`src/rtl/rom_scan_reader.sv`:
```
// Walks an inclusive, wrapping address range of a combinational ROM, waits a
// settle interval per address, and streams each captured word with a checksum.
module rom_scan_reader #(
  parameter int ADDR_W = 4,
  parameter int DATA_W = 8,
  parameter int DWELL  = 1
) (
  input  logic              sysclk,
  input  logic              reset,
  input  logic              start,
  input  logic [ADDR_W-1:0] first_addr,
  input  logic [ADDR_W-1:0] last_addr,
  output logic [ADDR_W-1:0] rom_addr,
  input  logic [DATA_W-1:0] rom_data,
  output logic [DATA_W-1:0] out_data,
  output logic [ADDR_W-1:0] out_addr,
  output logic              out_valid,
  input  logic              out_ready,
  output logic              busy,
  output logic              done,
  output logic [DATA_W-1:0] checksum
);

  typedef enum logic [1:0] {IDLE, SETTLE, PRESENT, DONE} state_t;

  state_t            state;
  logic [3:0]        dwell;
  logic [ADDR_W-1:0] last_q;

  always_ff @(posedge sysclk or posedge reset) begin
    if (reset) begin
      state     <= IDLE;
      dwell     <= '0;
      last_q    <= '0;
      rom_addr  <= '0;
      out_data  <= '0;
      out_addr  <= '0;
      out_valid <= 1'b0;
      busy      <= 1'b0;
      done      <= 1'b0;
      checksum  <= '0;
    end else begin
      case (state)
        IDLE: begin
          done <= 1'b0;
          if (start) begin
            last_q   <= last_addr;
            rom_addr <= first_addr;
            checksum <= '0;
            dwell    <= 4'(DWELL);
            busy     <= 1'b1;
            state    <= SETTLE;
          end
        end
        SETTLE: begin
          dwell <= dwell - 1'b1;
          // Counter hits zero on this edge: the ROM output has settled.
          if (dwell == 4'd1) begin
            out_data  <= rom_data;
            out_addr  <= rom_addr;
            checksum  <= checksum + rom_data;
            out_valid <= 1'b1;
            state     <= PRESENT;
          end
        end
        PRESENT: begin
          if (out_ready) begin
            out_valid <= 1'b0;
            if (rom_addr == last_q) begin
              busy  <= 1'b0;
              done  <= 1'b1;
              state <= DONE;
            end else begin
              rom_addr <= rom_addr + 1'b1;
              dwell    <= 4'(DWELL);
              state    <= SETTLE;
            end
          end
        end
        DONE: begin
          done  <= 1'b0;
          state <= IDLE;
        end
        default: state <= IDLE;
      endcase
    end
  end

endmodule

```
`config.mk`:
```
export PLATFORM = asap7
export DESIGN_NAME = rom_scan_reader
export DESIGN_NICKNAME = d
export VERILOG_FILES = /design/src/rtl/rom_scan_reader.sv
export SDC_FILE = /design/constraint.sdc
export NUM_CORES = 1
export LEC_CHECK = 0
export BUFFER_PORTS_ARGS = -buffer_cell BUFx4_ASAP7_75t_R
export CELL_PAD_IN_SITES_DETAIL_PLACEMENT = 1
export CELL_PAD_IN_SITES_GLOBAL_PLACEMENT = 1
export CORE_ASPECT_RATIO = 1.2
export CORE_MARGIN = 3
export CORE_UTILIZATION = 40
export CORNER = WC
export DETAILED_ROUTE_END_ITERATION = 6
export PLACE_DENSITY_LB_ADDON = 0.25
export REMOVE_ABC_BUFFERS = 1
export SLEW_MARGIN = 10
export SYNTH_ARGS = -nofsm -noshare
export SYNTH_HDL_FRONTEND = slang
export SYNTH_SLANG_ARGS = --single-unit
```
`constraint.sdc`:
```
# times in ps, capacitances in fF
create_clock -name sysclk -period 427 [get_ports sysclk]
set_input_delay 64.05 -clock sysclk [delete_from_list [all_inputs] [get_ports sysclk]]
set_output_delay 64.05 -clock sysclk [all_outputs]
set_load 1 [all_outputs]
```
==> reports/metrics.yaml, run 1 <==
holdWs_ps: 20.0
finalSetupTns_ps: -57.9
wire_per_inst_um: 1.92
num_rows: 35
outcome: "finished with violations"
cts_tree: "done"
cp_max_fo: 2
synth_seq_area_share_pct: 44.4
ctsLongestPathBuffers: 2
startpoint_type: "flop"
hold_viol: 0
p_leak_nw: 412
endpoint_kind: "flop"
period_share_pct: 109
dp_hpwl_um: 623
netlist_area_um2: 31.6
first_pass_iters: 4
layout.nets: 358
cts_root_buf: "BUFx2"
antenna_left: 0
grt_pass1_wl_mm: 1.22
combinationalPowerShare_pct: 61.1
grt_pass1_vias: 2416
dieHeight_um: 15.7
min_period_ps: 464
dr.first_iter.drc_count: 43
timing.critical_path.mode_cell: "INVx1"
max_slew.worst_pin.slew_ps: 256
switching_share_pct: 37.5
htreeDepth: 2
cts_resized: 0
intPower_mw: 0.311
dp_cells: 398
place_congestion: 0.570
drive_above_1_share_pct: 40.5
maxCapViolations: 0
syn_avg_cell_area_um2: 0.139
yosysWarnings: 1
clock_latency_ps: 79
path_class: "reg -> reg"
antenna_cells: 0
layout_setup_ws_ps: -37.2
io_pins: 47
fin_cells: 408
clk_pin_slew_ps: 55
synth-seq-cells: 37
drc: 0
ys_types: 33
arrival_ps: 517
min_path_type: "in -> reg"
rsz0062_at_grt: "yes"
power_frac_seq_pct: 29.9
crit_buf_inv: 2
die-area_um2: 222
crit_chain: "INVx1, AND2x2, FAx1, INVx1, MAJx2, AO221x1, NAND2x1, XNOR2x2, OAI21x1, AO21x1"
max-vdd-ir-drop_mv: 2.35
portBuffers: 46
max_freq_mhz: 2150
required_ps: 480
busiest_layer: "M3"
dieWidth_um: 14.1
finClkSkew_ps: 7.79
wl_um: 785
grtUsagem3_pct: 9.27
holdBufCountCts: 0
slowest_stage: "DFFASRHQNx1"
slew_headroom_pct: 19.9
grt_use_m2_pct: 7.88
max_stage_delay_ps: 98
setup_viol: 3
total_power_mw: 0.498
p_clk_share_pct: 9.1
grt_use_total_pct: 4.30
initial_core_util_pct: 41.5
clock-sinks: 37
cp_top_family: "flip-flops"
dp_slack_ps: -39.6
switching_power_mw: 0.187
area_delta_synth_final_pct: 33.6
p_per_area_nw_per_um2: 11800
via_count: 2407
avgViaCountPerCell: 5.90
grtUsagem4_pct: 2.26
syn_inst: 227
violations: "setup timing"
grt-ovfl-total: 0
cts_buffers: 5
core-area_um2: 76.0
drv_slew: 0
grt_max_degree: 38
-- repair_timing --
action                     CTS  global route
pin swaps                    3             2
setup endpoints to repair    2             4
setup buffers                1             1
-- cells by family after synthesis --
family | after synthesis | share of synthesized area [%]
buf+inv | 47 | 7.25
flops | 37 | 44.4
fa+ha+maj | 6 | 2.72
other cells | 1 | 0.139
simple gates | 47 | 13.8
compound gates | 76 | 24.9
xor+xnor | 13 | 6.74
-- worst register-to-register path, stage delays in order (launching register included) --
cell and delay, ps:
DFFASRHQNx1 98, INVx1 21, AND2x2 35, FAx1 39
INVx1 25, MAJx2 47, AO221x1 47, NAND2x1 23
XNOR2x2 58, OAI21x1 18, AO21x1 30
-- cells in the final DEF (no fill, tap or decap), types with 2 or more instances in the layout --
master	instances
OR4x1	2
XNOR2x2	5
NAND2x1	17
TIEHIx1	37
BUFx4	46
AO32x1	3
XOR2x2	5
OA211x2	3
AOI22x1	2
OAI22x1	2
OAI21x1	8
XNOR2x1	2
BUFx2	32
DFFASRHQNx1	37
INVx2	5
OR3x1	5
INVx1	36
AO22x1	2
NAND3x1	2
MAJx2	5
AND3x1	9
AO21x1	31
OA21x2	21
AND2x2	8
-- power groups by stage --
stage	clock [mW]	sequential, mW	combinational (mW)
2_1_floorplan	0	0.153	0.207
3_3_place_gp	0	0.151	0.304
3_5_place_dp	0	0.151	0.307
4_1_cts	0.0460	0.149	0.308
5_1_grt	0.0487	0.151	0.323
6_report	0.0451	0.149	0.304
-- layer usage --
metal  wire (um)  vias up  share of wire, %
M1             -      931                 -
M2           269     1329                34
M3           399      116                51
M4            81       31                10
M5            34        0               4.3
M6             0        0                 0
M7             0        -                 0
-- cells in the mapped netlist --
| cell type | n | area share, % |
|---|---|---|
| AO21x2 | 1 | 0.32 |
| INVx1 | 37 | 5.1 |
| OAI21x1 | 8 | 3.0 |
| AO22x1 | 2 | 0.83 |
| OR4x1 | 2 | 0.65 |
| XNOR2x1 | 2 | 1.1 |
| AND3x1 | 9 | 2.5 |
| NAND2x2 | 1 | 0.46 |
| AO21x1 | 31 | 8.6 |
| AO221x1 | 1 | 0.46 |
| XOR2x1 | 1 | 0.55 |
| OA21x2 | 21 | 6.8 |
| AOI22x1 | 2 | 0.92 |
| NAND3x1 | 2 | 1.0 |
| AO32x1 | 3 | 1.1 |
| OA222x2 | 1 | 0.55 |
| MAJx2 | 5 | 2.1 |
| AOI21x1 | 1 | 0.37 |
| XNOR2x2 | 5 | 2.5 |
| OA211x2 | 3 | 1.1 |
| TIEHIx1 | 1 | 0.14 |
| OAI22x1 | 2 | 0.92 |
| NOR2x1 | 1 | 0.28 |
| OR3x1 | 5 | 1.4 |
| XOR2x2 | 5 | 2.5 |
| AND2x2 | 8 | 2.2 |
| FAx1 | 1 | 0.65 |
| INVx2 | 4 | 0.74 |
| OR2x2 | 1 | 0.28 |
| AND4x1 | 1 | 0.32 |
| DFFASRHQNx1 | 37 | 44 |
| BUFx2 | 6 | 1.4 |
| NAND2x1 | 17 | 4.7 |
-- area by class of cell --
| class | count | area, um2 |
|---|---|---|
| tie cells | 37 | 1.62 |
| multi-input cells | 142 | 15.2 |
| repair buffers | 73 | 6.74 |
| flip-flops and latches | 37 | 14.0 |
| clock inverters | 1 | 0.0729 |
| well taps | 70 | 2.04 |
| fillers | 563 | 33.8 |
| inverters | 41 | 1.87 |
| clock buffers | 7 | 0.612 |
-- flip-flops by register name, indices dropped and copies added, names as in the netlist --
register and cells:
out_data 8, state 2, out_addr 4, done 1, rom_addr 4, checksum 8
out_valid 1, last_q 4, busy 1, dwell 4
-- path summary, 6_finish.rpt --
check,start,to,slack (ps),depth (start not counted)
hold / removal,out_ready,state[1]$_DFFE_PP0P_,20,3
min in group asynchronous,reset,out_data[7]$_DFFE_PP0P_,53,2
setup / recovery,checksum[0]$_DFFE_PP0P_,checksum[6]$_DFFE_PP0P_,-37,10
setup reg to reg,checksum[0]$_DFFE_PP0P_,checksum[6]$_DFFE_PP0P_,-37,10
hold reg to reg,checksum[7]$_DFFE_PP0P_,checksum[7]$_DFFE_PP0P_,90,1
max in group asynchronous,reset,out_data[0]$_DFFE_PP0P_,315,2
-- through the flow --
stage,utilization (%),cell area (um2)
after floorplan,-,32.7
after global placement,54.4,41.4
after detailed placement,54.4,41.4
after CTS,55.4,42.1
after global routing,55.5,42.2
final,55.5,42.2
No activity file was read; power rests on OpenSTA's default activity.
==> run 2: changes to the inputs <==
- CELL_PAD_IN_SITES_DETAIL_PLACEMENT: 1 -> 0
- CTS_BUF_LIST: unset -> BUFx4_ASAP7_75t_R BUFx8_ASAP7_75t_R
==> run 2 against run 1 <==
Against the previous run: the flow still finishes with violations (setup timing); largest cell class unchanged; sequential cell count unchanged; critical path type unchanged; largest power group unchanged; power rose by 2.2%; global-route usage shrank 0.17 points; count of clock-buffer cells in the layout did not move.
==> reports/metrics.yaml, run 2 (synthesis results as in run 1) <==
slew_headroom_pct: 19.9
p_per_area_nw_per_um2: 12000
wire_per_inst_um: 1.83
clock-sinks: 37
violations: "setup timing"
required_ps: 479
outcome: "finished with violations"
cts_root_buf: "BUFx4"
holdWs_ps: 25.4
p_leak_nw: 417
max-vdd-ir-drop_mv: 2.45
avgViaCountPerCell: 5.88
antenna_left: 0
maxCapViolations: 0
dp_cells: 398
fin_cells: 408
cp_max_fo: 2
top_regs: "checksum (8), out_data (8)"
max_freq_mhz: 2170
arrival_ps: 513
hold_viol: 0
first_pass_iters: 4
core-area_um2: 76.0
initial_core_util_pct: 41.5
grt_max_degree: 38
layout.nets: 358
endpoint_kind: "flop"
drc: 0
design_area_um2: 42.4
finClkSkew_ps: 4.91
die-area_um2: 222
drv_slew: 0
period_share_pct: 108
grt-ovfl-total: 0
startpoint_type: "flop"
clock_latency_ps: 80
max_slew.worst_pin.slew_ps: 256
via_count: 2397
final_core_util_pct: 55.8
path_class: "reg -> reg"
mostFrequentLayoutCells: "BUFx4 (51), DFFASRHQNx1 (37), TIEHIx1 (37), INVx1 (36), AO21x1 (31)"
ctsLongestPathBuffers: 2
dieHeight_um: 15.7
wl_um: 746
portBuffers: 46
holdBufCountCts: 0
cts_resized: 0
antenna_cells: 0
io_pins: 47
grt_use_total_pct: 4.13
grt_pass1_wl_mm: 1.17
min_path_type: "in -> reg"
rsz0062_at_grt: "yes"
setup_viol: 2
min_period_ps: 461
dp_hpwl_um: 593
cts_buffers: 5
place_congestion: 0.570
htreeDepth: 2
cts_tree: "done"
place_area_um2: 41.4
layout_setup_ws_ps: -33.5
area_delta_synth_final_pct: 34.4
clk_pin_slew_ps: 34
dieWidth_um: 14.1
dr.first_iter.drc_count: 37
drive_above_1_share_pct: 40.5
grt_pass1_vias: 2320
num_rows: 35
final_common_cell: "BUFx4"
-- run 2: cell types whose count changed in the layout (fill, tap and decap cells not counted) --
cell / previous run / this run
BUFx4: 46 / 51
BUFx8: 1 / 2
INVx3: 1 / 0
BUFx2: 32 / 26
INVx2: 5 / 6
-- run 2: layout make-up --
class	instances	area (um2)
fillers	433	33.6
tie cells	37	1.62
multi-input cells	142	15.2
flip-flops and latches	37	14.0
inverters	41	1.87
clock buffers	7	0.860
well taps	70	2.04
clock inverters	1	0.0583
repair buffers	73	6.74
-- run 2: path summary, 6_finish.rpt --
| check | from | endpoint | slack, ps | cells after the start |
|---|---|---|---|---|
| worst max-delay path | checksum[0]$_DFFE_PP0P_ | checksum[6]$_DFFE_PP0P_ | -34 | 10 |
| worst min-delay path | last_addr[3] | last_q[3]$_DFFE_PP0P_ | 25 | 2 |
| worst max register to register | checksum[0]$_DFFE_PP0P_ | checksum[6]$_DFFE_PP0P_ | -34 | 10 |
| worst min register to register | done$_DFFE_PP0P_ | done$_DFFE_PP0P_ | 91 | 1 |
| max in group asynchronous | reset | busy$_DFFE_PP0P_ | 316 | 2 |
| min in group asynchronous | reset | last_q[1]$_DFFE_PP0P_ | 58 | 2 |
-- run 2: power by group --
part | switching [mW] | internal (mW) | total, mW
Sequential | 0.0212 | 0.127 | 0.149
Clock | 0.0269 | 0.0293 | 0.0562
Combinational | 0.138 | 0.165 | 0.304
Total | 0.186 | 0.322 | 0.509
-- run 2: critical path, stage by stage (launching register included) --
cell	delay, ps
DFFASRHQNx1	92
INVx1	21
AND2x2	35
FAx1	37
INVx1	24
MAJx2	48
AO221x1	47
NAND2x1	23
XNOR2x2	58
OAI21x1	18
AO21x1	30
-- run 2: routing by layer --
metal | vias up | share of wire, % | routed length, um | track usage (%)
M1 | 932 | - | - | -
M2 | 1338 | 35 | 264 | 7.81
M3 | 102 | 49 | 363 | 8.43
M4 | 25 | 12 | 86 | 2.53
M5 | 0 | 4.2 | 31 | 1.32
M6 | 0 | 0 | 0 | 0
M7 | - | 0 | 0 | 0
-- run 2: repair_timing --
| action | in CTS | in global routing |
|---|---|---|
| setup buffers | 2 | 0 |
| cloned | 0 | 0 |
| pin swaps | 3 | 1 |
| hold endpoints to repair | 0 | 0 |
| endpoints found under the setup margin | 2 | 2 |
-- run 2: per-stage QoR --
| step | setup TNS [ps] | setup slack, ps | power, mW |
|---|---|---|---|
| after floorplan | -358 | -68.6 | 0.360 |
| after global placement | -44.3 | -33.8 | 0.455 |
| after detailed placement | -49.9 | -38.0 | 0.457 |
| after CTS | -42.2 | -38.2 | 0.515 |
| after global routing | -61.6 | -48.4 | 0.533 |
| final | -36.7 | -33.5 | 0.509 |
==> run 3: changes to the inputs <==
- CELL_PAD_IN_SITES_DETAIL_PLACEMENT: 0 -> 1
- CELL_PAD_IN_SITES_GLOBAL_PLACEMENT: 1 -> 2
- CORE_UTILIZATION: 40 -> 34
- SKIP_LAST_GASP: unset -> 1
==> run 3 against run 2 <==
Against the previous run: the run still ends with setup timing unresolved; combinational power about the same; via count increased by 1.4%; die area increased by 10%; maximum frequency increased by 0.36%; count of clock-buffer cells in the layout unchanged; sequential power about the same; register-to-register slack improved by 2 ps; non-clock buffer count increased by 2; critical path type unchanged; largest power group unchanged; highest routed layer unchanged.
==> reports/metrics.yaml, run 3 (synthesis results as in run 1) <==
combinationalPowerShare_pct: 60.3
p_clk_share_pct: 10.3
core-area_um2: 89.8
top_regs: "checksum (8), out_data (8)"
required_ps: 481
setup_viol: 4
total_power_mw: 0.505
crit_chain: "INVx1, AND2x2, FAx1, INVx1, MAJx2, AO221x1, NAND2x1, XNOR2x2, OAI21x1, AO21x1"
area_delta_synth_final_pct: 35.0
antenna_left: 0
io_pins: 47
maxCapViolations: 0
max_slew.worst_pin.slew_ps: 152
finalSetupTns_ps: -59.0
mostFrequentLayoutCells: "BUFx4 (52), DFFASRHQNx1 (37), TIEHIx1 (37), INVx1 (36), AO21x1 (31)"
period_share_pct: 107
clock_latency_ps: 80
p_leak_nw: 417
grt_use_total_pct: 4.04
min_path_type: "in -> reg"
timing.critical_path.mode_cell: "INVx1"
rsz0062_at_grt: "yes"
antenna_cells: 0
path_class: "reg -> reg"
switching_power_mw: 0.186
switching_share_pct: 36.9
multiInputGateArea_um2: 15.2
wire_per_inst_um: 1.93
arrival_ps: 513
nFillCells: 608
finClkSkew_ps: 4.44
die-area_um2: 245
max_stage_delay_ps: 91
htreeDepth: 2
ctsLongestPathBuffers: 2
initial_core_util_pct: 35.2
max_freq_mhz: 2180
outcome: "finished with violations"
holdWs_ps: 25.5
cts_buffers: 5
final-seq-area_um2: 14.0
max-vdd-ir-drop_mv: 2.34
endpoint_kind: "flop"
grt_max_degree: 23
portBuffers: 46
holdBufCountCts: 0
startpoint_type: "flop"
cp_max_fo: 2
layout.nets: 360
wl_um: 802
clock-sinks: 37
final_core_util_pct: 47.5
cts_root_buf: "BUFx4"
grt_pass1_wl_mm: 1.26
grt_pass1_vias: 2388
drc: 0
layout_setup_ws_ps: -31.9
num_rows: 38
hold_viol: 0
via_count: 2431
dr.first_iter.drc_count: 65
p_per_area_nw_per_um2: 11800
dp_hpwl_um: 652
slew_headroom_pct: 52.6
violations: "setup timing"
grt-ovfl-total: 0
dp_slack_ps: -33.0
min_period_ps: 459
first_pass_iters: 2
power_frac_seq_pct: 29.4
avgViaCountPerCell: 5.86
dieHeight_um: 16.6
place_congestion: 0.548
clk_pin_slew_ps: 33
cts_tree: "done"
intPower_mw: 0.318
drv_slew: 0
final_common_cell: "BUFx4"
slowest_stage: "DFFASRHQNx1"
drive_above_1_share_pct: 41.0
dieWidth_um: 14.8
run 3: power by group through the flow:
| stage | clock (mW) | sequential [mW] | combinational [mW] |
|---|---|---|---|
| 5_1_grt | 0.0558 | 0.151 | 0.324 |
| 6_report | 0.0521 | 0.148 | 0.304 |
| 2_1_floorplan | 0 | 0.153 | 0.207 |
| 3_3_place_gp | 0 | 0.150 | 0.304 |
| 4_1_cts | 0.0530 | 0.149 | 0.310 |
| 3_5_place_dp | 0 | 0.151 | 0.307 |
run 3: final timing paths:
| check | startpoint | endpoint | slack, ps | depth (start not counted) |
|---|---|---|---|---|
| max in group asynchronous | reset | rom_addr[0]$_DFFE_PP0P_ | 278 | 3 |
| worst max register to register | checksum[0]$_DFFE_PP0P_ | checksum[6]$_DFFE_PP0P_ | -32 | 10 |
| min in group asynchronous | reset | out_data[4]$_DFFE_PP0P_ | 26 | 2 |
| worst min-delay path | first_addr[3] | rom_addr[3]$_DFFE_PP0P_ | 26 | 3 |
| worst max-delay path | checksum[0]$_DFFE_PP0P_ | checksum[6]$_DFFE_PP0P_ | -32 | 10 |
| worst min register to register | done$_DFFE_PP0P_ | done$_DFFE_PP0P_ | 88 | 1 |
run 3: critical path, delay by kind of cell (launching register included):
| family | cells | cell delay (ps) |
|---|---|---|
| buffers and inverters | 2 | 45 |
| flip-flops | 1 | 91 |
| AO/OA/AOI/OAI | 3 | 95 |
| adder cells (fa/ha/maj) | 2 | 86 |
| AND/OR/NAND/NOR | 2 | 57 |
| XOR/XNOR | 1 | 58 |
run 3: cell type report:
cell class / instances / area share, %
tie cells: 37 / 3.80
well taps: 76 / 5.20
flip-flops and latches: 37 / 32.9
multi-input cells: 142 / 35.8
inverters: 41 / 4.38
clock buffers: 7 / 1.85
repair buffers: 75 / 16.1
run 3: metrics by stage:
stage / cells / area (um2)
CTS: 415 / 42.6
finish: 415 / 42.6
global route: 415 / 42.6
global placement: 406 / 41.7
floorplan: 257 / 32.7
detailed placement: 406 / 41.7
run 3: layer usage:
| metal | wire length [um] | part of all wire [%] | GRT usage [%] | up-vias |
|---|---|---|---|---|
| M3 | 413 | 51 | 8.61 | 95 |
| M1 | - | - | - | 934 |
| M7 | 0 | 0 | 0 | - |
| M4 | 74 | 9.2 | 2.32 | 35 |
| M6 | 0 | 0 | 0 | 0 |
| M2 | 274 | 34 | 7.09 | 1367 |
| M5 | 39 | 4.9 | 1.56 | 0 |
run 3: repair_timing:
item                                    CTS  global route
setup buffers                             2             0
gates resized for setup                   0             1
endpoints found under the setup margin    2             5
pin swaps                                 0             1
gates cloned                              0             0
